This design was run with modified .lib files in place of the original ASAP7 PDK's. Gate delays, capacitances and power were changed (see the excerpt below), so these are not the results of the original ASAP7. The PDK's .lef, .gds and wire RC files are unchanged.

$ cat src/rtl/eth_frame_gen.sv
// Ethernet test-frame generator driving an 8-bit AXI-Stream MAC TX port.
// Define ETH_FRAME_GEN_SEQ_EN to carry the frame counter in payload bytes 14-17.
module eth_frame_gen #(
  parameter int C_GAP_WIDTH = 16
) (
  input  logic                   clk,
  input  logic                   rst_n,
  input  logic                   enable,
  input  logic [10:0]            frame_len,
  input  logic [C_GAP_WIDTH-1:0] gap_len,
  input  logic [47:0]            dst_mac,
  input  logic [47:0]            src_mac,
  input  logic [15:0]            ethertype,
  input  logic                   clear,
  input  logic                   tx_error,
  output logic [7:0]             tx_axis_tdata,
  output logic                   tx_axis_tvalid,
  output logic                   tx_axis_tlast,
  output logic                   tx_axis_tuser,
  input  logic                   tx_axis_tready,
  output logic [31:0]            frame_count,
  output logic [15:0]            error_count,
  output logic                   busy
);

  typedef enum logic [1:0] {IDLE, FRAME, GAP} state_t;

  state_t                 state;
  logic [10:0]            idx;
  logic [10:0]            len_q;
  logic [C_GAP_WIDTH-1:0] gap_q;
  logic [C_GAP_WIDTH-1:0] gap_cnt;
  logic [47:0]            dst_q;
  logic [47:0]            src_q;
  logic [15:0]            type_q;
`ifdef ETH_FRAME_GEN_SEQ_EN
  logic [31:0]            seq_q;
  logic [31:0]            cur_seq;
`endif

  logic        hs;
  logic        last_hs;
  logic        gap_done;
  logic        start;
  logic [31:0] fc_next;
  logic [10:0] next_idx;
  logic [10:0] next_len;
  logic [47:0] cur_dst;
  logic [47:0] cur_src;
  logic [15:0] cur_type;
  logic [7:0]  next_byte;
  logic        next_last;

  function automatic logic [7:0] hdr_byte(input logic [3:0] i, input logic [47:0] d,
                                          input logic [47:0] s, input logic [15:0] t);
    logic [7:0] b;
    case (i)
      4'd0:    b = d[47:40];
      4'd1:    b = d[39:32];
      4'd2:    b = d[31:24];
      4'd3:    b = d[23:16];
      4'd4:    b = d[15:8];
      4'd5:    b = d[7:0];
      4'd6:    b = s[47:40];
      4'd7:    b = s[39:32];
      4'd8:    b = s[31:24];
      4'd9:    b = s[23:16];
      4'd10:   b = s[15:8];
      4'd11:   b = s[7:0];
      4'd12:   b = t[15:8];
      4'd13:   b = t[7:0];
      default: b = 8'h00;
    endcase
    return b;
  endfunction

  assign tx_axis_tuser = 1'b0;

  // Next-byte pipeline: either byte 0 of a fresh frame (from live inputs) or the
  // next byte of the current frame (from latched fields), so tdata stays registered.
  always_comb begin
    hs       = tx_axis_tvalid && tx_axis_tready;
    last_hs  = hs && tx_axis_tlast;
    gap_done = (state == GAP) && (gap_cnt == C_GAP_WIDTH'(1));
    start    = enable && ((state == IDLE) || (last_hs && (gap_q == '0)) || gap_done);

    fc_next = frame_count;
    if (clear)
      fc_next = 32'd0;
    else if (last_hs)
      fc_next = frame_count + 32'd1;

    cur_dst  = start ? dst_mac : dst_q;
    cur_src  = start ? src_mac : src_q;
    cur_type = start ? ethertype : type_q;
    next_idx = start ? 11'd0 : idx + 11'd1;
    next_len = start ? ((frame_len < 11'd18) ? 11'd18 : frame_len) : len_q;

    if (next_idx < 11'd14)
      next_byte = hdr_byte(next_idx[3:0], cur_dst, cur_src, cur_type);
    else
      next_byte = 8'(next_idx - 11'd14);

`ifdef ETH_FRAME_GEN_SEQ_EN
    cur_seq = start ? fc_next : seq_q;
    case (next_idx)
      11'd14:  next_byte = cur_seq[31:24];
      11'd15:  next_byte = cur_seq[23:16];
      11'd16:  next_byte = cur_seq[15:8];
      11'd17:  next_byte = cur_seq[7:0];
      default: ;
    endcase
`endif

    next_last = (next_idx == (next_len - 11'd1));
  end

  always_ff @(posedge clk) begin
    if (!rst_n) begin
      state          <= IDLE;
      tx_axis_tvalid <= 1'b0;
      tx_axis_tlast  <= 1'b0;
      tx_axis_tdata  <= 8'h00;
      busy           <= 1'b0;
      frame_count    <= 32'd0;
      error_count    <= 16'd0;
      idx            <= 11'd0;
      len_q          <= 11'd18;
      gap_q          <= '0;
      gap_cnt        <= '0;
      dst_q          <= 48'd0;
      src_q          <= 48'd0;
      type_q         <= 16'd0;
`ifdef ETH_FRAME_GEN_SEQ_EN
      seq_q          <= 32'd0;
`endif
    end else begin
      frame_count <= fc_next;
      if (clear)
        error_count <= 16'd0;
      else if (tx_error && (error_count != 16'hFFFF))
        error_count <= error_count + 16'd1;

      if (start) begin
        state          <= FRAME;
        busy           <= 1'b1;
        tx_axis_tvalid <= 1'b1;
        idx            <= next_idx;
        tx_axis_tdata  <= next_byte;
        tx_axis_tlast  <= next_last;
        len_q          <= next_len;
        gap_q          <= gap_len;
        dst_q          <= dst_mac;
        src_q          <= src_mac;
        type_q         <= ethertype;
`ifdef ETH_FRAME_GEN_SEQ_EN
        seq_q          <= fc_next;
`endif
      end else begin
        case (state)
          FRAME: begin
            if (hs) begin
              if (tx_axis_tlast) begin
                tx_axis_tvalid <= 1'b0;
                tx_axis_tlast  <= 1'b0;
                if (gap_q != '0) begin
                  state   <= GAP;
                  gap_cnt <= gap_q;
                end else begin
                  state <= IDLE;
                  busy  <= 1'b0;
                end
              end else begin
                idx           <= next_idx;
                tx_axis_tdata <= next_byte;
                tx_axis_tlast <= next_last;
              end
            end
          end
          GAP: begin
            if (gap_done) begin
              state <= IDLE;
              busy  <= 1'b0;
            end else begin
              gap_cnt <= gap_cnt - C_GAP_WIDTH'(1);
            end
          end
          default: ;
        endcase
      end
    end
  end

endmodule
$ cat config.mk
export PLATFORM = asap7
export DESIGN_NAME = eth_frame_gen
export DESIGN_NICKNAME = d
export VERILOG_FILES = /design/src/rtl/eth_frame_gen.sv
export SDC_FILE = /design/constraint.sdc
export NUM_CORES = 1
export LEC_CHECK = 0
export ABC_AREA = 1
export BC_NLDM_LIB_FILES = /design/modified/asap7sc7p5t_AO_RVT_FF_nldm_211120.lib /design/modified/asap7sc7p5t_INVBUF_RVT_FF_nldm_220122.lib /design/modified/asap7sc7p5t_OA_RVT_FF_nldm_211120.lib /design/modified/asap7sc7p5t_SIMPLE_RVT_FF_nldm_211120.lib /design/modified/asap7sc7p5t_SEQ_RVT_FF_nldm_220123.lib
export BUFFER_PORTS_ARGS = -buffer_cell BUFx4_ASAP7_75t_R
export CORE_ASPECT_RATIO = 0.8
export CORE_UTILIZATION = 58
export CORNER = BC
export CTS_CLUSTER_DIAMETER = 40
export DETAILED_ROUTE_END_ITERATION = 7
export GPL_ROUTABILITY_DRIVEN = 0
export PLACE_DENSITY = 0.93
export SLEW_MARGIN = 0
export SYNTH_ARGS = -nofsm -noshare
export SYNTH_HDL_FRONTEND = slang
export SYNTH_SLANG_ARGS = --single-unit
$ cat constraint.sdc
# times in ps, capacitances in fF
create_clock -name clk -period 480 [get_ports clk]
set_clock_uncertainty 20 [all_clocks]
set_input_delay 96 -clock clk [delete_from_list [all_inputs] [get_ports clk]]
set_output_delay 96 -clock clk [all_outputs]
set_load 1 [all_outputs]
$ cat asap7_excerpts/config.mk
# Excerpt of asap7/config.mk
# A value set with ?= is a default, which the design's own settings replace.
export DONT_USE_CELLS          = *x1p*_ASAP7* *xp*_ASAP7*
export DONT_USE_CELLS          += SDF* ICG*
export IO_PLACER_H             ?= M4
export IO_PLACER_V             ?= M5
export MIN_ROUTING_LAYER       ?= M2
export MIN_CLK_ROUTING_LAYER   ?= M4
export MAX_ROUTING_LAYER       ?= M7
$ cat asap7_excerpts/tech.lef
# Excerpt of asap7/lef/asap7_tech_1x_201209.lef
LAYER M1
  TYPE ROUTING ;
  DIRECTION VERTICAL ;
  PITCH 0.036 ;
  WIDTH 0.018 ;
END M1
LAYER M2
  TYPE ROUTING ;
  DIRECTION HORIZONTAL ;
  WIDTH 0.018 ;
  PITCH 0.045 0.036 ;
END M2
LAYER M3
  TYPE ROUTING ;
  DIRECTION VERTICAL ;
  PITCH 0.036 ;
  WIDTH 0.018 ;
END M3
LAYER M4
  TYPE ROUTING ;
  DIRECTION HORIZONTAL ;
  PITCH 0.048 ;
  WIDTH 0.024 ;
END M4
LAYER M5
  TYPE ROUTING ;
  DIRECTION VERTICAL ;
  PITCH 0.048 ;
  WIDTH 0.024 ;
END M5
LAYER M6
  TYPE ROUTING ;
  DIRECTION HORIZONTAL ;
  PITCH 0.064 ;
  WIDTH 0.032 ;
END M6
LAYER M7
  TYPE ROUTING ;
  DIRECTION VERTICAL ;
  PITCH 0.064 ;
  WIDTH 0.032 ;
  TYPE ROUTING ;
  DIRECTION VERTICAL ;
END M7
# Excerpt of asap7/lef/asap7sc7p5t_28_R_1x_220121a.lef
SITE asap7sc7p5t
  CLASS CORE ;
  SIZE 0.054 BY 0.270 ;
END asap7sc7p5t
$ cat asap7_excerpts/setRC.tcl
# Excerpt of asap7/setRC.tcl
# Resistance in kohm and capacitance in fF, per um of wire. Final timing uses extracted values instead.
set_layer_rc -layer M2 -resistance 4.62311E-02 -capacitance 1.84542E-01
set_layer_rc -layer M3 -resistance 3.63251E-02 -capacitance 1.53955E-01
set_layer_rc -layer M4 -resistance 2.03083E-02 -capacitance 1.89434E-01
set_layer_rc -layer M5 -resistance 1.93005E-02 -capacitance 1.71593E-01
set_layer_rc -layer M6 -resistance 1.18619E-02 -capacitance 1.76146E-01
set_layer_rc -layer M7 -resistance 1.25311E-02 -capacitance 1.47030E-01
set_wire_rc -signal -resistance 3.23151E-02 -capacitance 1.73323E-01
set_wire_rc -clock -resistance 5.13971E-02 -capacitance 1.44549E-01
$ cat asap7_excerpts/modified/cells.lib
/* Modified .lib (not the original ASAP7 values) */
/* An excerpt, not the whole library; the values are the modified ones that the flow read. Cells:
   for some kinds of gate, the type with the most total area after synthesis of run 1. It also
   covers part of the worst setup path after synthesis of run 1. Delay tables are given for some
   arcs of that path, cut to the rows and columns near its slews and loads. Where several tables fit
   an arc's edges, the slowest sets its delay; tables that set no delay on this path are left out.
   The other tables are samples, cut to their first index points. Units and nominal conditions, the
   same in each file, are given once. Everything else is left out. */
/* /design/modified/asap7sc7p5t_AO_RVT_FF_nldm_211120.lib (modified) */
library (asap7sc7p5t_AO_RVT_FF_nldm_211120) {
  delay_model : table_lookup;
  capacitive_load_unit (1,ff);
  leakage_power_unit : "1pW";
  time_unit : "1ps";
  voltage_unit : "1V";
  input_threshold_pct_fall : 50;
  input_threshold_pct_rise : 50;
  nom_voltage : 0.77;
  output_threshold_pct_fall : 50;
  output_threshold_pct_rise : 50;
  slew_lower_threshold_pct_fall : 10;
  slew_lower_threshold_pct_rise : 10;
  slew_upper_threshold_pct_fall : 90;
  slew_upper_threshold_pct_rise : 90;
  lu_table_template (delay_template_7x7_x1) {
    variable_1 : input_net_transition;
    variable_2 : total_output_net_capacitance;
  }
  cell (AO21x1_ASAP7_75t_R) {
    area : 0.08748;
    leakage_power () {
      value : 86.1159;
    }
    pin (Y) {
      direction : output;
      function : "(A1 * A2) + (B)";
    }
    pin (A1) {
      direction : input;
      capacitance : 0.427806;
    }
    pin (A2) {
      direction : input;
      capacitance : 0.437579;
    }
    pin (B) {
      direction : input;
      capacitance : 0.437779;
    }
  }
  cell (AOI211x1_ASAP7_75t_R) {
    area : 0.17496;
    pin (Y) {
      direction : output;
      function : "(!A1 * !B * !C) + (!A2 * !B * !C)";
      timing () {
        related_pin : "A1";
        timing_sense : negative_unate;
        timing_type : combinational;
        cell_fall (delay_template_7x7_x1) {
          index_1 ("10, 20, 40");
          index_2 ("5.76, 11.52, 23.04");
          values ( \
            "40.1201, 68.4956, 124.964", \
            "42.5995, 71.026, 127.414", \
            "47.6111, 75.9938, 132.282" \
          );
        }
      }
    }
    pin (A1) {
      direction : input;
      capacitance : 0.631881;
    }
    pin (A2) {
      direction : input;
      capacitance : 0.68793;
    }
    pin (B) {
      direction : input;
      capacitance : 0.6728;
    }
    pin (C) {
      direction : input;
      capacitance : 0.731179;
    }
  }
  cell (AOI21x1_ASAP7_75t_R) {
    area : 0.11664;
    pin (Y) {
      direction : output;
      function : "(!A1 * !B) + (!A2 * !B)";
      timing () {
        related_pin : "A2";
        timing_sense : negative_unate;
        timing_type : combinational;
        cell_rise (delay_template_7x7_x1) {
          index_1 ("5, 10, 20");
          index_2 ("1.44, 2.88, 5.76");
          values ( \
            "11.6087, 16.1611, 25.154", \
            "13.1152, 17.6638, 26.6525", \
            "15.7011, 20.6184, 29.6959" \
          );
        }
      }
    }
    pin (A1) {
      direction : input;
      capacitance : 0.855455;
    }
    pin (A2) {
      direction : input;
      capacitance : 0.751941;
    }
    pin (B) {
      direction : input;
      capacitance : 0.856718;
    }
  }
}
/* /design/modified/asap7sc7p5t_INVBUF_RVT_FF_nldm_220122.lib (modified) */
library (asap7sc7p5t_INVBUF_RVT_FF_nldm_211120) {
  lu_table_template (delay_template_7x7_x1) {
    variable_1 : input_net_transition;
    variable_2 : total_output_net_capacitance;
  }
  cell (BUFx2_ASAP7_75t_R) {
    area : 0.0729;
    leakage_power () {
      value : 88.7182;
    }
    pin (Y) {
      direction : output;
      function : "A";
      timing () {
        related_pin : "A";
        timing_sense : positive_unate;
        timing_type : combinational;
        cell_rise (delay_template_7x7_x1) {
          index_1 ("5, 10");
          index_2 ("1.44, 2.88");
          values ( \
            "14.5013, 17.1148", \
            "16.2437, 18.8505" \
          );
        }
      }
    }
    pin (A) {
      direction : input;
      capacitance : 0.432782;
    }
  }
  cell (INVx1_ASAP7_75t_R) {
    area : 0.04374;
    leakage_power () {
      value : 40.7702;
    }
    pin (Y) {
      direction : output;
      function : "!A";
    }
    pin (A) {
      direction : input;
      capacitance : 0.499113;
    }
  }
  cell (INVx2_ASAP7_75t_R) {
    area : 0.05832;
    pin (Y) {
      direction : output;
      function : "!A";
      timing () {
        related_pin : "A";
        timing_sense : negative_unate;
        timing_type : combinational;
        cell_fall (delay_template_7x7_x1) {
          index_1 ("40, 80");
          index_2 ("2.88, 5.76, 11.52");
          values ( \
            "14.3957, 20.9491, 30.7623", \
            "18.1821, 26.892, 40.306" \
          );
        }
      }
    }
    pin (A) {
      direction : input;
      capacitance : 0.963928;
    }
  }
}
/* /design/modified/asap7sc7p5t_OA_RVT_FF_nldm_211120.lib (modified) */
library (asap7sc7p5t_OA_RVT_FF_nldm_211120) {
  lu_table_template (delay_template_7x7_x1) {
    variable_1 : input_net_transition;
    variable_2 : total_output_net_capacitance;
  }
  cell (OA21x2_ASAP7_75t_R) {
    area : 0.10206;
    leakage_power () {
      value : 121.945;
    }
    pin (Y) {
      direction : output;
      function : "(A1 * B) + (A2 * B)";
    }
    pin (A1) {
      direction : input;
      capacitance : 0.500869;
    }
    pin (A2) {
      direction : input;
      capacitance : 0.525277;
    }
    pin (B) {
      direction : input;
      capacitance : 0.51542;
    }
  }
  cell (OAI21x1_ASAP7_75t_R) {
    area : 0.11664;
    pin (Y) {
      direction : output;
      function : "(!A1 * !A2) + (!B)";
      timing () {
        related_pin : "A2";
        timing_sense : negative_unate;
        timing_type : combinational;
        cell_rise (delay_template_7x7_x1) {
          index_1 ("10, 20");
          index_2 ("0.72, 1.44");
          values ( \
            "12.4917, 15.1961", \
            "15.0837, 18.1729" \
          );
        }
      }
    }
    pin (A1) {
      direction : input;
      capacitance : 1.00376;
    }
    pin (A2) {
      direction : input;
      capacitance : 0.873925;
    }
    pin (B) {
      direction : input;
      capacitance : 1.1169;
    }
  }
}
/* /design/modified/asap7sc7p5t_SIMPLE_RVT_FF_nldm_211120.lib (modified) */
library (asap7sc7p5t_SIMPLE_RVT_FF_nldm_250407) {
  lu_table_template (delay_template_7x7) {
    variable_1 : input_net_transition;
    variable_2 : total_output_net_capacitance;
  }
  power_lut_template (power_template_7x7) {
    variable_1 : input_transition_time;
    variable_2 : total_output_net_capacitance;
  }
  cell (AND2x2_ASAP7_75t_R) {
    area : 0.08748;
    cell_leakage_power : 87.7339;
    leakage_power () {
      value : 87.7339;
    }
    pin (Y) {
      direction : output;
      function : "(A * B)";
      internal_power () {
        related_pin : "B";
        rise_power (power_template_7x7) {
          index_1 ("5, 10, 20");
          index_2 ("1.44, 2.88, 5.76");
          values ( \
            "1.051, 1.0861, 1.11988", \
            "1.03511, 1.06579, 1.10299", \
            "1.01511, 1.03409, 1.07393" \
          );
        }
      }
    }
    pin (A) {
      direction : input;
      capacitance : 0.503319;
    }
    pin (B) {
      direction : input;
      capacitance : 0.51354;
    }
  }
  cell (AND3x1_ASAP7_75t_R) {
    area : 0.08748;
    pin (Y) {
      direction : output;
      function : "(A * B * C)";
      timing () {
        related_pin : "C";
        timing_sense : positive_unate;
        timing_type : combinational;
        cell_rise (delay_template_7x7) {
          index_1 ("5, 10");
          index_2 ("1.44, 2.88");
          values ( \
            "23.0951, 28.3041", \
            "23.873, 29.0849" \
          );
        }
      }
    }
    pin (A) {
      direction : input;
      capacitance : 0.581457;
    }
    pin (B) {
      direction : input;
      capacitance : 0.545078;
    }
    pin (C) {
      direction : input;
      capacitance : 0.574421;
    }
  }
  cell (NAND2x1_ASAP7_75t_R) {
    area : 0.08748;
    cell_leakage_power : 97.8506;
    leakage_power () {
      value : 97.8506;
    }
    pin (Y) {
      direction : output;
      function : "(!A) + (!B)";
    }
    pin (A) {
      direction : input;
      capacitance : 0.949502;
    }
    pin (B) {
      direction : input;
      capacitance : 0.950884;
    }
  }
  cell (NAND3x1_ASAP7_75t_R) {
    area : 0.16038;
    pin (Y) {
      direction : output;
      function : "(!A) + (!B) + (!C)";
      timing () {
        related_pin : "B";
        timing_sense : negative_unate;
        timing_type : combinational;
        cell_fall (delay_template_7x7) {
          index_1 ("20, 40, 80");
          index_2 ("0.72, 1.44");
          values ( \
            "12.1874, 14.8458", \
            "14.1948, 17.5955", \
            "15.5746, 20.1978" \
          );
        }
      }
    }
    pin (A) {
      direction : input;
      capacitance : 1.2502;
    }
    pin (B) {
      direction : input;
      capacitance : 1.21612;
    }
    pin (C) {
      direction : input;
      capacitance : 1.1734;
    }
  }
  cell (NOR2x1_ASAP7_75t_R) {
    area : 0.08748;
    cell_leakage_power : 51.8364;
    leakage_power () {
      value : 51.8364;
    }
    pin (Y) {
      direction : output;
      function : "(!A * !B)";
      timing () {
        related_pin : "A";
        timing_sense : negative_unate;
        timing_type : combinational;
        cell_rise (delay_template_7x7) {
          index_1 ("5, 10, 20");
          index_2 ("0.72, 1.44, 2.88");
          values ( \
            "10.7772, 13.7777, 19.6464", \
            "12.713, 15.8093, 21.7073", \
            "15.2069, 18.8986, 25.4522" \
          );
        }
      }
      internal_power () {
        related_pin : "B";
        rise_power (power_template_7x7) {
          index_1 ("5, 10");
          index_2 ("0.72, 1.44");
          values ( \
            "0.65271, 0.667794", \
            "0.635939, 0.648449" \
          );
        }
      }
    }
    pin (A) {
      direction : input;
      capacitance : 1.02407;
    }
    pin (B) {
      direction : input;
      capacitance : 1.03794;
    }
  }
  cell (OR4x1_ASAP7_75t_R) {
    area : 0.10206;
    cell_leakage_power : 102.435;
    leakage_power () {
      value : 102.435;
    }
    pin (Y) {
      direction : output;
      function : "(A) + (B) + (C) + (D)";
      timing () {
        related_pin : "A";
        timing_sense : positive_unate;
        timing_type : combinational;
        cell_rise (delay_template_7x7) {
          index_1 ("5, 10");
          index_2 ("0.72, 1.44");
          values ( \
            "15.5064, 18.7081", \
            "17.722, 20.9275" \
          );
        }
      }
    }
    pin (A) {
      direction : input;
      capacitance : 0.630653;
    }
    pin (B) {
      direction : input;
      capacitance : 0.589099;
    }
    pin (C) {
      direction : input;
      capacitance : 0.587841;
    }
    pin (D) {
      direction : input;
      capacitance : 0.605225;
    }
  }
  cell (TIELOx1_ASAP7_75t_R) {
    area : 0.04374;
    cell_leakage_power : 1.03192;
    leakage_power () {
      value : 1.03192;
    }
    pin (L) {
      direction : output;
      function : "0";
    }
  }
  cell (XOR2x1_ASAP7_75t_R) {
    area : 0.17496;
    pin (Y) {
      direction : output;
      function : "(A * !B) + (!A * B)";
      timing () {
        related_pin : "A";
        timing_sense : positive_unate;
        timing_type : combinational;
        when : "!B";
        cell_rise (delay_template_7x7) {
          index_1 ("20, 40, 80");
          index_2 ("0.72, 1.44");
          values ( \
            "29.6372, 33.2942", \
            "35.3874, 39.0154", \
            "42.7096, 46.3446" \
          );
        }
      }
    }
    pin (A) {
      direction : input;
      capacitance : 1.27534;
    }
    pin (B) {
      direction : input;
      capacitance : 1.27269;
    }
  }
  cell (XOR2x2_ASAP7_75t_R) {
    area : 0.16038;
    cell_leakage_power : 132.485;
    leakage_power () {
      value : 132.485;
    }
    pin (Y) {
      direction : output;
      function : "(A * !B) + (!A * B)";
    }
    pin (A) {
      direction : input;
      capacitance : 0.746869;
    }
    pin (B) {
      direction : input;
      capacitance : 0.811305;
    }
  }
}
/* /design/modified/asap7sc7p5t_SEQ_RVT_FF_nldm_220123.lib (modified) */
library (asap7sc7p5t_SEQ_RVT_FF_nldm_220123) {
  lu_table_template (delay_template_7x7) {
    variable_1 : input_net_transition;
    variable_2 : total_output_net_capacitance;
  }
  power_lut_template (passive_power_template_7x1) {
    variable_1 : input_transition_time;
  }
  cell (DFFHQNx1_ASAP7_75t_R) {
    area : 0.2916;
    leakage_power () {
      value : 113.024;
    }
    pin (QN) {
      direction : output;
      function : "IQN";
      timing () {
        related_pin : "CLK";
        timing_sense : non_unate;
        timing_type : rising_edge;
        cell_rise (delay_template_7x7) {
          index_1 ("5, 10");
          index_2 ("0.72, 1.44, 2.88");
          values ( \
            "32.4047, 35.6028, 40.8316", \
            "33.9147, 37.0745, 42.3093" \
          );
        }
      }
    }
    pin (CLK) {
      direction : input;
      capacitance : 0.428048;
      internal_power () {
        when : "(!D * !QN)";
        fall_power (passive_power_template_7x1) {
          index_1 ("5, 10, 20");
          values ( \
            "0.846728, 0.839893, 0.83381" \
          );
        }
      }
    }
    pin (D) {
      direction : input;
      capacitance : 0.509507;
    }
    ff (IQN,IQNN) {
      clocked_on : "CLK";
      next_state : "!D";
    }
  }
}
# results with the modified .lib
Yosys cells after proc, flatten, opt, wreduce, memory -nomap -nowiden
Cells that the tools add are included.
{"block": "totals", "in_bits": 145, "output_inout_bits": 60, "elab_cells": 120, "regBits": 227}
{"block": "op_classes", "eq_ne": 28, "add_sub_neg": 6, "reduce_logical": 26, "muxes": 41, "n_bitwise": 2, "magnitude_cmp": 2}
{"op": "$pmux W8 S14", "count": 1}
{"op": "$mux W48", "count": 2}
{"op": "$mux W16", "count": 5}
{"op": "$mux W11", "count": 7}
{"op": "$mux W8", "count": 5}
{"op": "$add A32 B1 Y32 const B", "count": 1}
{"op": "$pmux W16 S2", "count": 1}
{"op": "$eq A4 B4 Y1 const B", "count": 6}
{"op": "$add A16 B1 Y16 const B", "count": 1}
{"op": "$eq A16 B1 Y1 const B", "count": 1}
{"op": "$eq A4 B3 Y1 const B", "count": 4}
{"op": "$logic_not A16 Y1", "count": 1}
{"op": "$ne A16 B16 Y1 const B", "count": 1}
{"op": "$reduce_bool A16 Y1", "count": 1}
{"op": "$sub A16 B1 Y16 const B", "count": 1}
{"op": "$mux W1", "count": 14}
{"op": "$ne A3 B3 Y1 const B", "count": 4}
{"op": "$add A11 B1 Y11 const B", "count": 1}
{"op": "$eq A11 B11 Y1", "count": 1}
{"op": "$lt A11 B4 Y1 const B", "count": 1}
{"op": "$lt A11 B5 Y1 const B", "count": 1}
{"op": "$sub A11 B1 Y11 const B", "count": 1}
{"op": "$ne A2 B2 Y1 const B", "count": 5}
{"op": "$eq A4 B2 Y1 const B", "count": 2}
{"op": "other kinds (21)", "count": 37}

Logic depth before layout (Yosys ltp)
Gate-level depths: netlist of run 1.
{"block": "logic_depth", "depth_word": 14, "depth_mapped": 19, "depth_no_buf": 18}

Least setup slack after synthesis of run 1
No wires, ideal clock.
{"block": "synth_timing", "kind": "input to register", "from": "input tx_axis_tready", "to": "register tx_axis_tlast", "setup_slack_ps": 77.6, "required_ps": 446.8, "cell_stages": 10, "arrival_ps": 369.2, "setup_ps": 13.2, "path_buffers": 0, "cell_sequence": "AND3x1 AOI21x1 AOI21x1 INVx2 NAND2x1 AOI211x1 NAND3x2 XOR2x1 NAND3x1 OAI21x1"}
{"block": "synth_via", "elab_chain_len": 13, "word_cells_on_any_way": 17, "cone_classes": "add/sub (1); eq/ne (1); mux (6); reduce/logical (9)"}
{"item": "start, declared", "line_no": "20", "rtl": "input logic tx_axis_tready,"}
{"item": "$logic_and A1 B1 Y1 *", "line_no": "82", "rtl": "hs = tx_axis_tvalid && tx_axis_tready;"}
{"item": "$logic_and A1 B1 Y1", "line_no": "83", "rtl": "last_hs = hs && tx_axis_tlast;"}
{"item": "$logic_and A1 B1 Y1", "line_no": "85", "rtl": "start = enable && ((state == IDLE) || (last_hs && (gap_q == '0)) || gap_done);"}
{"item": "$logic_or A1 B1 Y1 (2 in a row)", "line_no": "85"}
{"item": "$logic_and A1 B1 Y1", "line_no": "85"}
{"item": "$mux W11", "line_no": "97", "rtl": "next_len = start ? ((frame_len < 11'd18) ? 11'd18 : frame_len) : len_q;"}
{"item": "$sub A11 B1 Y11", "line_no": "115", "rtl": "next_last = (next_idx == (next_len - 11'd1));"}
{"item": "$eq A11 B11 Y1", "line_no": "115"}
{"item": "$mux W1", "line_no": "163", "rtl": "if (tx_axis_tlast) begin"}
{"item": "$mux W1", "line_no": "162", "rtl": "if (hs) begin"}
{"item": "$mux W1", "line_no": "160", "rtl": "case (state)"}
{"item": "$mux W1", "line_no": "144", "rtl": "if (start) begin"}
{"item": "end signal, assigned", "line_no": "150", "rtl": "tx_axis_tlast <= next_last;"}
{"item": "end signal, assigned", "line_no": "176", "rtl": "tx_axis_tlast <= next_last;"}
{"item": "end, declared", "line_no": "18", "rtl": "output logic tx_axis_tlast,"}
Mark *: on every way between the ends. The rest lies on a longest branch, timed or not. The select of a mux whose other input is x is not followed.
A chain may end at the register's enable or synchronous reset.

Final worst setup path of run 1
{"block": "layout_timing", "from": "register gap_q[12]", "to": "register tx_axis_tlast"}
{"block": "layout_via", "elab_chain_len": 12, "word_cells_on_any_way": 16, "cone_classes": "add/sub (1); eq/ne (1); mux (6); reduce/logical (8)"}
{"item": "start, declared", "line_no": "31", "rtl": "logic [C_GAP_WIDTH-1:0] gap_q;"}
{"item": "start signal, assigned", "line_no": "152", "rtl": "gap_q <= gap_len;"}
{"item": "$logic_not A16 Y1 *", "line_no": "85"}
{"item": "$logic_and A1 B1 Y1 *", "line_no": "85"}
{"item": "$logic_or A1 B1 Y1 * (2 in a row)", "line_no": "85"}
{"item": "$logic_and A1 B1 Y1 *", "line_no": "85"}
{"item": "$mux W11", "line_no": "97"}
{"item": "$sub A11 B1 Y11", "line_no": "115"}
{"item": "$eq A11 B11 Y1", "line_no": "115"}
{"item": "$mux W1", "line_no": "163"}
{"item": "$mux W1", "line_no": "162"}
{"item": "$mux W1", "line_no": "160"}
{"item": "$mux W1", "line_no": "144"}
Marked as above.

Cells and area after synthesis of run 1, for the excerpt's cell types
{"lib_cell": "DFFHQNx1", "count": 227, "total_area_um2": 66.193}
{"lib_cell": "NOR2x1", "count": 194, "total_area_um2": 16.971}
{"lib_cell": "AND2x2", "count": 169, "total_area_um2": 14.784}
{"lib_cell": "AO21x1", "count": 151, "total_area_um2": 13.209}
{"lib_cell": "NAND2x1", "count": 118, "total_area_um2": 10.323}
{"lib_cell": "AOI21x1", "count": 65, "total_area_um2": 7.582}
{"lib_cell": "AND3x1", "count": 86, "total_area_um2": 7.523}
{"lib_cell": "OA21x2", "count": 70, "total_area_um2": 7.144}
{"lib_cell": "INVx1", "count": 159, "total_area_um2": 6.955}
{"lib_cell": "BUFx2", "count": 91, "total_area_um2": 6.634}
{"lib_cell": "OAI21x1", "count": 24, "total_area_um2": 2.799}
{"lib_cell": "AOI211x1", "count": 12, "total_area_um2": 2.100}
{"lib_cell": "NAND3x1", "count": 12, "total_area_um2": 1.925}
{"lib_cell": "XOR2x2", "count": 5, "total_area_um2": 0.802}
{"lib_cell": "OR4x1", "count": 2, "total_area_um2": 0.204}
{"lib_cell": "INVx2", "count": 3, "total_area_um2": 0.175}
{"lib_cell": "XOR2x1", "count": 1, "total_area_um2": 0.175}
{"lib_cell": "TIELOx1", "count": 1, "total_area_um2": 0.044}
{"lib_cell": "other types (19)", "count": 131, "total_area_um2": 17.292}
{"lib_cell": "total", "count": 1521, "total_area_um2": 182.833}

Cell delays on the worst setup path before layout of run 1
No wires, ideal clock.
{"block": "synth_path_start", "kind": "input to register", "input_arrival_ps": 96.0}
{"lib_cell": "AND3x1", "arc": "C -> Y", "edges": "rise -> rise", "input_slew_ps": 0.0, "output_load_fF": 2.04, "cell_delay_ps": 24.5, "out_arrival_ps": 120.5}
{"lib_cell": "AOI21x1", "arc": "A1 -> Y", "edges": "rise -> fall", "input_slew_ps": 19.6, "output_load_fF": 0.75, "cell_delay_ps": 11.8, "out_arrival_ps": 132.3}
{"lib_cell": "AOI21x1", "arc": "A2 -> Y", "edges": "fall -> rise", "input_slew_ps": 14.1, "output_load_fF": 4.90, "cell_delay_ps": 25.2, "out_arrival_ps": 157.5}
{"lib_cell": "INVx2", "arc": "A -> Y", "edges": "rise -> fall", "input_slew_ps": 44.2, "output_load_fF": 4.75, "cell_delay_ps": 19.2, "out_arrival_ps": 176.7}
{"lib_cell": "NAND2x1", "arc": "B -> Y", "edges": "fall -> rise", "input_slew_ps": 24.0, "output_load_fF": 2.16, "cell_delay_ps": 22.7, "out_arrival_ps": 199.4}
{"lib_cell": "AOI211x1", "arc": "A1 -> Y", "edges": "rise -> fall", "input_slew_ps": 27.2, "output_load_fF": 8.33, "cell_delay_ps": 57.1, "out_arrival_ps": 256.5}
{"lib_cell": "NAND3x2", "arc": "A -> Y", "edges": "fall -> rise", "input_slew_ps": 103.1, "output_load_fF": 4.17, "cell_delay_ps": 45.0, "out_arrival_ps": 301.5}
{"lib_cell": "XOR2x1", "arc": "A -> Y", "edges": "rise -> rise", "input_slew_ps": 50.1, "output_load_fF": 1.22, "cell_delay_ps": 39.7, "out_arrival_ps": 341.2}
{"lib_cell": "NAND3x1", "arc": "B -> Y", "edges": "rise -> fall", "input_slew_ps": 34.6, "output_load_fF": 0.87, "cell_delay_ps": 14.3, "out_arrival_ps": 355.6}
{"lib_cell": "OAI21x1", "arc": "A2 -> Y", "edges": "fall -> rise", "input_slew_ps": 17.9, "output_load_fF": 0.51, "cell_delay_ps": 13.7, "out_arrival_ps": 369.2}
{"block": "synth_capture", "arrival_ps": 369.2, "required_ps": 446.8, "setup_slack_ps": 77.6}

# results with the modified .lib
==> summary.md, run 1 <==
| Metric | Value |
|---|---|
| Hpwl dp | `~3000 um` |
| First-pass GRT wire length | `roughly 6100 um` |
| DR pass1 iterations | `4` |
| Area Growth Syn to Fin | `14.6%` |
| Fin util | `0.675` |
| Yosys cell types | `37` |
| Seq/Total Area, Yosys | `0.362` |
| Mapped cell area | `between 150 and 200 um2` |
| Critical path endpoint category | `flip-flop` |
| RSZ-0062 raised after global routing | `false` |
| Total negative slack | `0 ps` |
| Power Dens Cells | `around 11,000 nW/um2` |
| Flops & latches, synth | `227` |
| Post-CTS Setup Repair Bufs | `0` |
| Top cell type's share of synthesized area | `0.362` |
| Worst Hold Class | `input port to flip-flop` |
| Failing checks | `max-slew violations` |
| Setup CP Type | `flip-flop to flip-flop` |
| Syn avg cell area | `about 0.12 um2` |
| CTS resizes | `0` |
| DR vias | `around 13,000` |
| Core area | `~310 um2` |
| Final hold slack | `around 23 ps` |
| Top_reg_cell synth | `DFFHQNx1` |
| Synthesized instance count | `approximately 1,500` |
| PortBufs | `203` |
| Clock sink count | `227` |
| Async SR Flop Fraction | `0` |
| Xor/xnor share of the synthesized area | `0.00622` |
| CTS root buf | `BUFx4` |
| Pin count of the biggest net entering global routing | `between 150 and 200` |
| Minimum clock period | `approximately 450 ps` |
| Initial DRC Count | `380` |
| DIE WIDTH | `approximately 22 um` |
| Min-delay src | `gap_len[13]` |
| Ant diodes | `0` |
| Synth warn | `1` |
| Fin area | `approximately 210 um2` |
| Drt drc | `0` |
| Overflow after GRT | `0` |
| M3 routed WL | `approximately 1700 um` |
| Syn Nets | `roughly 1,700` |
| Buf+Inv Stages, Crit Path | `0` |
| Die area | `391 um2` |
| DR top layer | `M5` |
| FF-to-FF setup slack | `around 28 ps` |
| Chip height | `between 15 and 20 um` |
| Simple-Gate Fraction of Synth Area | `0.312` |
| Leading area contributor after synthesis | `DFFHQNx1` |
| Top delay family on crit path | `simple AND/OR/NAND/NOR gates` |
| WL M2 | `roughly 1400 um` |
| Placed cell areas | `approximately 200 um2` |
| Final Setup Violations | `0` |
| Synth top area cells | `DFFHQNx1 (36%), NOR2x1 (9.3%), AND2x2 (8.1%)` |
| Worst-Skew Late Latency | `slightly above 80 ps` |
| Final net count | `about 1,800` |
| Fill cells | `around 1,500` |
| Placed cell count | `1,764` |
| Routed wire per std cell | `approximately 2.1 um` |
| CTS max path bufs | `3` |
| Slew HR | `-0.613` |
| Worst path required time | `528 ps` |
| R2R Path Start | `gap_q[12]` |
| Post-synthesis adder-cell area fraction | `0` |
| Max incr delay on CP | `approximately 58 ps` |
| CTS tree | `built` |
| Rows | `slightly below 60` |
| Vias in the first global route | `between 10,000 and 15,000` |
| Vias per Instance | `~7.3` |
| CP arrival | `499 ps` |
| Critical Path Slowest Stage Cell | `NAND3x2` |
| CP cell instances | `NAND2x1, NOR2x1, NAND2x1, NOR2x1, AOI22x1, OAI21x1, NAND2x1, AOI211x1, NAND3x2, XOR2x1, NAND3x1, OAI21x1` |
| Footprint of the multi-input gates | `roughly 100 um2` |
| I/O pin cnt | `~210` |
| Pleak | `about 0.14 uW` |
| Cell count of the worst hold path | `2` |
| Capturing point of the worst reg2reg path | `tx_axis_tlast` |
| Hold Vio Cnt, Final | `0` |
| Crit-path max FO | `8` |
| Post-route ant nets | `0` |
| VDD IR-drop max | `0.00351 V` |
| Main combinational cell family by area after synthesis | `simple AND/OR/NAND/NOR gates` |
| M4 routed WL | `~540 um` |
| FF/Latch Area | `66.2 um2` |
| Hold-fix buffers, CTS | `0` |
| Worst-path clk slew | `between 10 and 15 ps` |
| Most common cell in the netlist | `DFFHQNx1` |
| Commonest cells post-synth | `DFFHQNx1 (227), NOR2x1 (194), AND2x2 (169)` |
| H-tree depth | `1` |
| Ratio of cells with drive above 1 in the final layout | `0.334` |
| Final Non-Filler Cells | `1,818` |
| Maxcap violations | `0` |
| Cell with the most instances on the worst path | `NAND2x1` |
| Max Fclk | `between 2 and 2.5 GHz` |
| Status | `finished, violations left` |
| Total GRT Usage | `0.117` |
| Effective utilization at floorplan | `0.589` |
| Compound-Gate Fraction of Synth Area | `0.239` |
| Crit share post-route | `0.941` |
| Post-Route WL | `around 3800 um` |
| Slew Limit Fails | `123` |
| CTS Buf Count | `30` |
| Crit start category | `flip-flop` |
| Tightest Pin Transition | `around 520 ps` |
| Worst r2r path cells | `12` |
| WHS Endpoint | `gap_q[13]` |
-- report_power, final --
part / internal (uW) / switching [uW] / leakage, uW
registers: 881 / 16.7 / 0.0277
logic: 247 / 153 / 0.102
clock network: 707 / 229 / 0.00649
total: 1840 / 399 / 0.136
-- metal layers --
metal / vias to the layer above / track usage
M6: 0 / 0
M5: 0 / 0.0258
M3: 870 / 0.223
M2: 6991 / 0.287
M1: 5296 / -
M4: 166 / 0.0390
M7: - / 0
-- through the flow --
step / setup WS [ps] / power (uW)
CTS: 28.4 / 2230
detailed placement: 12.4 / 1310
global placement: 24.8 / 1310
finish: 28.4 / 2230
floorplan: 77.6 / 1220
global route: 7.04 / 2270
-- state kept, by name (all words and copies together) (netlist names) --
signal          cells
busy                1
error_count        16
tx_axis_tlast       1
len_q              11
src_q              48
gap_cnt            16
type_q             16
tx_axis_tdata       8
idx                11
frame_count        32
tx_axis_tvalid      1
state               2
gap_q              16
dst_q              48
-- cell usage in the layout, fill, tap and decap left out, types with 11 or more instances in the layout --
| cell | synthesis | layout |
|---|---|---|
| DFFHQNx1 | 227 | 227 |
| BUFx4 | 1 | 206 |
| NOR2x1 | 194 | 194 |
| AND2x2 | 169 | 169 |
| INVx1 | 159 | 159 |
| AO21x1 | 151 | 151 |
| NAND2x1 | 118 | 118 |
| AND3x1 | 86 | 86 |
| OA21x2 | 70 | 70 |
| AOI21x1 | 65 | 65 |
| AOI22x1 | 44 | 44 |
| BUFx8 | 0 | 27 |
| AND4x1 | 25 | 25 |
| OA211x2 | 25 | 25 |
| OAI21x1 | 24 | 24 |
| BUFx3 | 6 | 19 |
| AOI211x1 | 12 | 12 |
| NAND3x1 | 12 | 12 |
| BUFx4f | 1 | 11 |
-- area by class of cell --
type	instances	area share
multi-input combinational	1031	0.487
tap	116	0.0162
timing repair buffer	227	0.110
clock inverter	4	0.00146
inverter	162	0.0340
clock buffer	50	0.0350
sequential	227	0.316
tie	1	0.000209
-- cells by family (layout without fill, tap and decap cells) --
| family | Yosys count | after routing |
|---|---|---|
| other | 1 | 1 |
| xor gates and xnor gates | 7 | 7 |
| DFF | 227 | 227 |
| buffers and inverters | 262 | 443 |
| AOI/OAI and AO/OA | 400 | 400 |
| and+or+nand+nor | 624 | 624 |
-- how the worst max path moves through the flow --
stage | from | end | slack (ps) | depth (start not counted)
final | gap_q[12] | tx_axis_tlast | 28 | 12
after global routing | gap_q[14] | tx_axis_tlast | 7 | 12
after CTS | gap_q[12] | tx_axis_tlast | 28 | 12
after detailed placement | tx_axis_tready | tx_axis_tlast | 12 | 13
after global placement | tx_axis_tready | tx_axis_tlast | 25 | 14
after floorplan | tx_axis_tready | tx_axis_tlast | 78 | 10
Power figures use the tool's default switching activity.
==> run 2, diff against run 1 <==
--- a/config.mk
+++ b/config.mk
@@ -5,7 +5,6 @@
 export SDC_FILE = /design/constraint.sdc
 export NUM_CORES = 1
 export LEC_CHECK = 0
-export ABC_AREA = 1
 export BC_NLDM_LIB_FILES = /design/modified/asap7sc7p5t_AO_RVT_FF_nldm_211120.lib /design/modified/asap7sc7p5t_INVBUF_RVT_FF_nldm_220122.lib /design/modified/asap7sc7p5t_OA_RVT_FF_nldm_211120.lib /design/modified/asap7sc7p5t_SIMPLE_RVT_FF_nldm_211120.lib /design/modified/asap7sc7p5t_SEQ_RVT_FF_nldm_220123.lib
 export BUFFER_PORTS_ARGS = -buffer_cell BUFx4_ASAP7_75t_R
 export CORE_ASPECT_RATIO = 0.8
# results with the modified .lib
==> summary.md, run 2 <==
| Metric | Value |
|---|---|
| Status | `finished clean (was finished, violations left)` |
| CTS root buf | `BUFx4 (unchanged)` |
| Final worst slack | `19.9 ps (was 28.4 ps)` |
| PortBufs | `203 (unchanged)` |
| Maxcap violations | `0 (unchanged)` |
| Flops & latches, synth | `227 (unchanged)` |
| Power Dens Cells | `10,400 nW/um2 (was 10,700 nW/um2)` |
| First-pass GRT wire length | `6150 um (was 6080 um)` |
| Vias in the first global route | `11,900 (was 12,400)` |
| Effective utilization at floorplan | `0.586 (was 0.589)` |
| Chip height | `17.8 um (was 17.9 um)` |
| Sw power | `355 uW (was 399 uW)` |
| Top_reg_cell synth | `DFFHQNx1 (unchanged)` |
| Ratio of cells with drive above 1 in the final layout | `0.439 (was 0.334)` |
| Minimum clock period | `460 ps (was 452 ps)` |
| Max Fclk | `2.17 GHz (was 2.21 GHz)` |
| Logic pwr share | `0.160 (was 0.179)` |
| Final hold slack | `24.2 ps (was 22.8 ps)` |
| Synthesized instance count | `1,446 (was 1,521)` |
| CTS tree | `built (unchanged)` |
| Yosys cell types | `33 (was 37)` |
| Slew HR | `0.303 (was -0.613)` |
| Clock share of power | `0.398 (was 0.419)` |
| Most common cell in the netlist | `DFFHQNx1 (unchanged)` |
| Seq/Total Area, Yosys | `0.367 (was 0.362)` |
| CTS Buf Count | `29 (was 30)` |
| Ant diodes | `0 (unchanged)` |
| Final Setup Violations | `0 (unchanged)` |
| CP arrival | `516 ps (was 499 ps)` |
| Commonest non-fill, non-tap cells in the layout | `DFFHQNx1 (227), BUFx4 (206), NAND2x1 (175) (was DFFHQNx1 (227), BUFx4 (206), NOR2x1 (194))` |
| Area Growth Syn to Fin | `10.7% (was 14.6%)` |
| DR pass1 iterations | `4 (unchanged)` |
| Die area | `386 um2 (was 391 um2)` |
| Worst-path clk slew | `12 ps (was 14 ps)` |
| Leading area contributor after synthesis | `DFFHQNx1 (unchanged)` |
| Routed wire per std cell | `2.43 um (was 2.11 um)` |
| VDD IR-drop max | `0.00351 V (about the same)` |
| Async SR Flop Fraction | `0 (unchanged)` |
| Worst Hold Class | `flip-flop to flip-flop (was input port to flip-flop)` |
| Critical path endpoint category | `flip-flop (unchanged)` |
| Worst-Skew Late Latency | `81 ps (was 83 ps)` |
| H-tree depth | `1 (unchanged)` |
| Commonest cells post-synth | `DFFHQNx1 (227), BUFx2 (222), NAND2x1 (175) (was DFFHQNx1 (227), NOR2x1 (194), AND2x2 (169))` |
| Synth warn | `1 (unchanged)` |
| Footprint of the multi-input gates | `94.0 um2 (was 102 um2)` |
| Sequential fraction of design power | `0.442 (was 0.402)` |
| Crit share post-route | `0.959 (was 0.941)` |
| Vias per Instance | `8.13 (was 7.33)` |
| Synth top area cells | `DFFHQNx1 (37%), OA211x2 (9.2%), BUFx2 (9.0%) (was DFFHQNx1 (36%), NOR2x1 (9.3%), AND2x2 (8.1%))` |
| Tightest Pin Transition | `223 ps (was 516 ps)` |
| Drt drc | `0 (unchanged)` |
| CTS max path bufs | `3 (unchanged)` |
| DIE WIDTH | `21.7 um (was 21.9 um)` |
| Total GRT Usage | `0.120 (was 0.117)` |
| I/O pin cnt | `205 (unchanged)` |
| Rows | `58 (unchanged)` |
| Clock sink count | `227 (unchanged)` |
| Post-CTS Setup Repair Bufs | `0 (unchanged)` |
| Worst slack, placed | `-5.09 ps (was 12.4 ps)` |
| CTS resizes | `0 (unchanged)` |
| Worst path required time | `536 ps (was 528 ps)` |
| Hold Vio Cnt, Final | `0 (unchanged)` |
| Switching Share | `0.170 (was 0.179)` |
| Fill cells | `1,490 (was 1,528)` |
| Initial DRC Count | `404 (was 380)` |
| Commonest non-fill, non-tap cell in the layout | `DFFHQNx1 (unchanged)` |
| Largest regs | `dst_q (48), src_q (48), frame_count (32) (unchanged)` |
| Hpwl dp | `2940 um (about the same)` |
| Pint | `1730 uW (was 1840 uW)` |
| Syn avg cell area | `0.125 um2 (was 0.120 um2)` |
| DR vias | `13,300 (about the same)` |
| Overflow after GRT | `0 (unchanged)` |
| Pleak | `0.137 uW (was 0.136 uW)` |
| Pin count of the biggest net entering global routing | `164 (was 158)` |
| Post-route ant nets | `0 (unchanged)` |
| RSZ-0062 raised after global routing | `false (unchanged)` |
| Post-Route WL | `3980 um (was 3830 um)` |
| Hold-fix buffers, CTS | `0 (unchanged)` |
| Final net count | `1,648 (was 1,825)` |
| Mapped cell area | `180 um2 (was 183 um2)` |
| Slew Limit Fails | `0 (was 123)` |
| Crit start category | `flip-flop (unchanged)` |
| Setup CP Type | `flip-flop to flip-flop (unchanged)` |
| FF/Latch Area | `66.2 um2 (unchanged)` |
| Total Power | `2090 uW (was 2230 uW)` |
| Top cell type's share of synthesized area | `0.367 (was 0.362)` |
| Core area | `308 um2 (was 310 um2)` |
| Crit-path max FO | `6 (was 8)` |
| Syn Nets | `1,591 (was 1,666)` |
-- run 2: changes by cell type in the layout (fill, tap and decap cells not counted), sizes merged, moves of 33 or more --
cell   change
NOR2     -159
AND2     -120
OA211    +118
AO21     -106
INV       -69
OR3       +56
OR4       +56
AOI21     -51
NAND2     +50
AOI22     -42
XNOR2     +33
-- run 2: final timing paths --
kind | startpoint | end | slack [ps] | cells after the start
max | frame_count[6] | frame_count[30] | 20 | 9
min reg2reg | tx_axis_tdata[7] | tx_axis_tdata[7] | 24 | 1
max reg2reg | frame_count[6] | frame_count[30] | 20 | 9
min | tx_axis_tdata[7] | tx_axis_tdata[7] | 24 | 1
-- run 2: logic make-up (layout without fill, tap and decap cells) --
logic type             after synthesis  after routing  share of synthesized area
buffers and inverters              315            391                      0.112
AND/OR/NAND/NOR                    522            522                      0.265
XOR/XNOR                            46             46                     0.0411
AO/OA/AOI/OAI                      335            335                      0.214
flip-flops                         227            227                      0.367
other                                1              1                   0.000243
-- run 2: per-stage QoR --
stage	setup TNS, ps	std cells	util	area [um2]
CTS	0	1638	0.648	200
global route	0	1638	0.648	200
global placement	-0.193	1588	0.627	193
finish	0	1638	0.648	200
detailed placement	-8.83	1588	0.627	193
floorplan	-123	1446	-	180
-- run 2: worst max-delay path, stage by stage, from the launching register on --
cell and delay, ps:
DFFHQNx1 47, OR4x1 46, OR4x1 45, OR4x1 48, OR4x1 48, OR3x2 44, OR4x1 46, OR4x1 55
XNOR2x1 35, AND2x2 21
-- run 2: cell type report --
class                           count  share of cell area
Clock buffer                       46              0.0321
Inverter                           93              0.0207
Multi-Input combinational cell    903               0.471
Sequential cell                   227               0.332
Tap cell                          116              0.0169
Timing Repair Buffer              248               0.126
Clock inverter                      4             0.00146
Tie cell                            1            0.000219
-- run 2: metal layers --
metal,wire length (um),track usage,vias to the layer above
M1,-,-,5035
M2,1540,0.300,6997
M3,1730,0.216,1099
M4,559,0.0471,186
M5,159,0.0298,2
M6,0,0,0
M7,0,0,-
-- run 2: power by group through the flow --
stage | Sequential (uW) | Combinational [uW] | Clock [uW]
2_1_floorplan | 936 | 285 | 0
3_3_place_gp | 944 | 326 | 0
3_5_place_dp | 944 | 328 | 0
4_1_cts | 921 | 329 | 833
5_1_grt | 922 | 342 | 860
6_report | 921 | 333 | 831
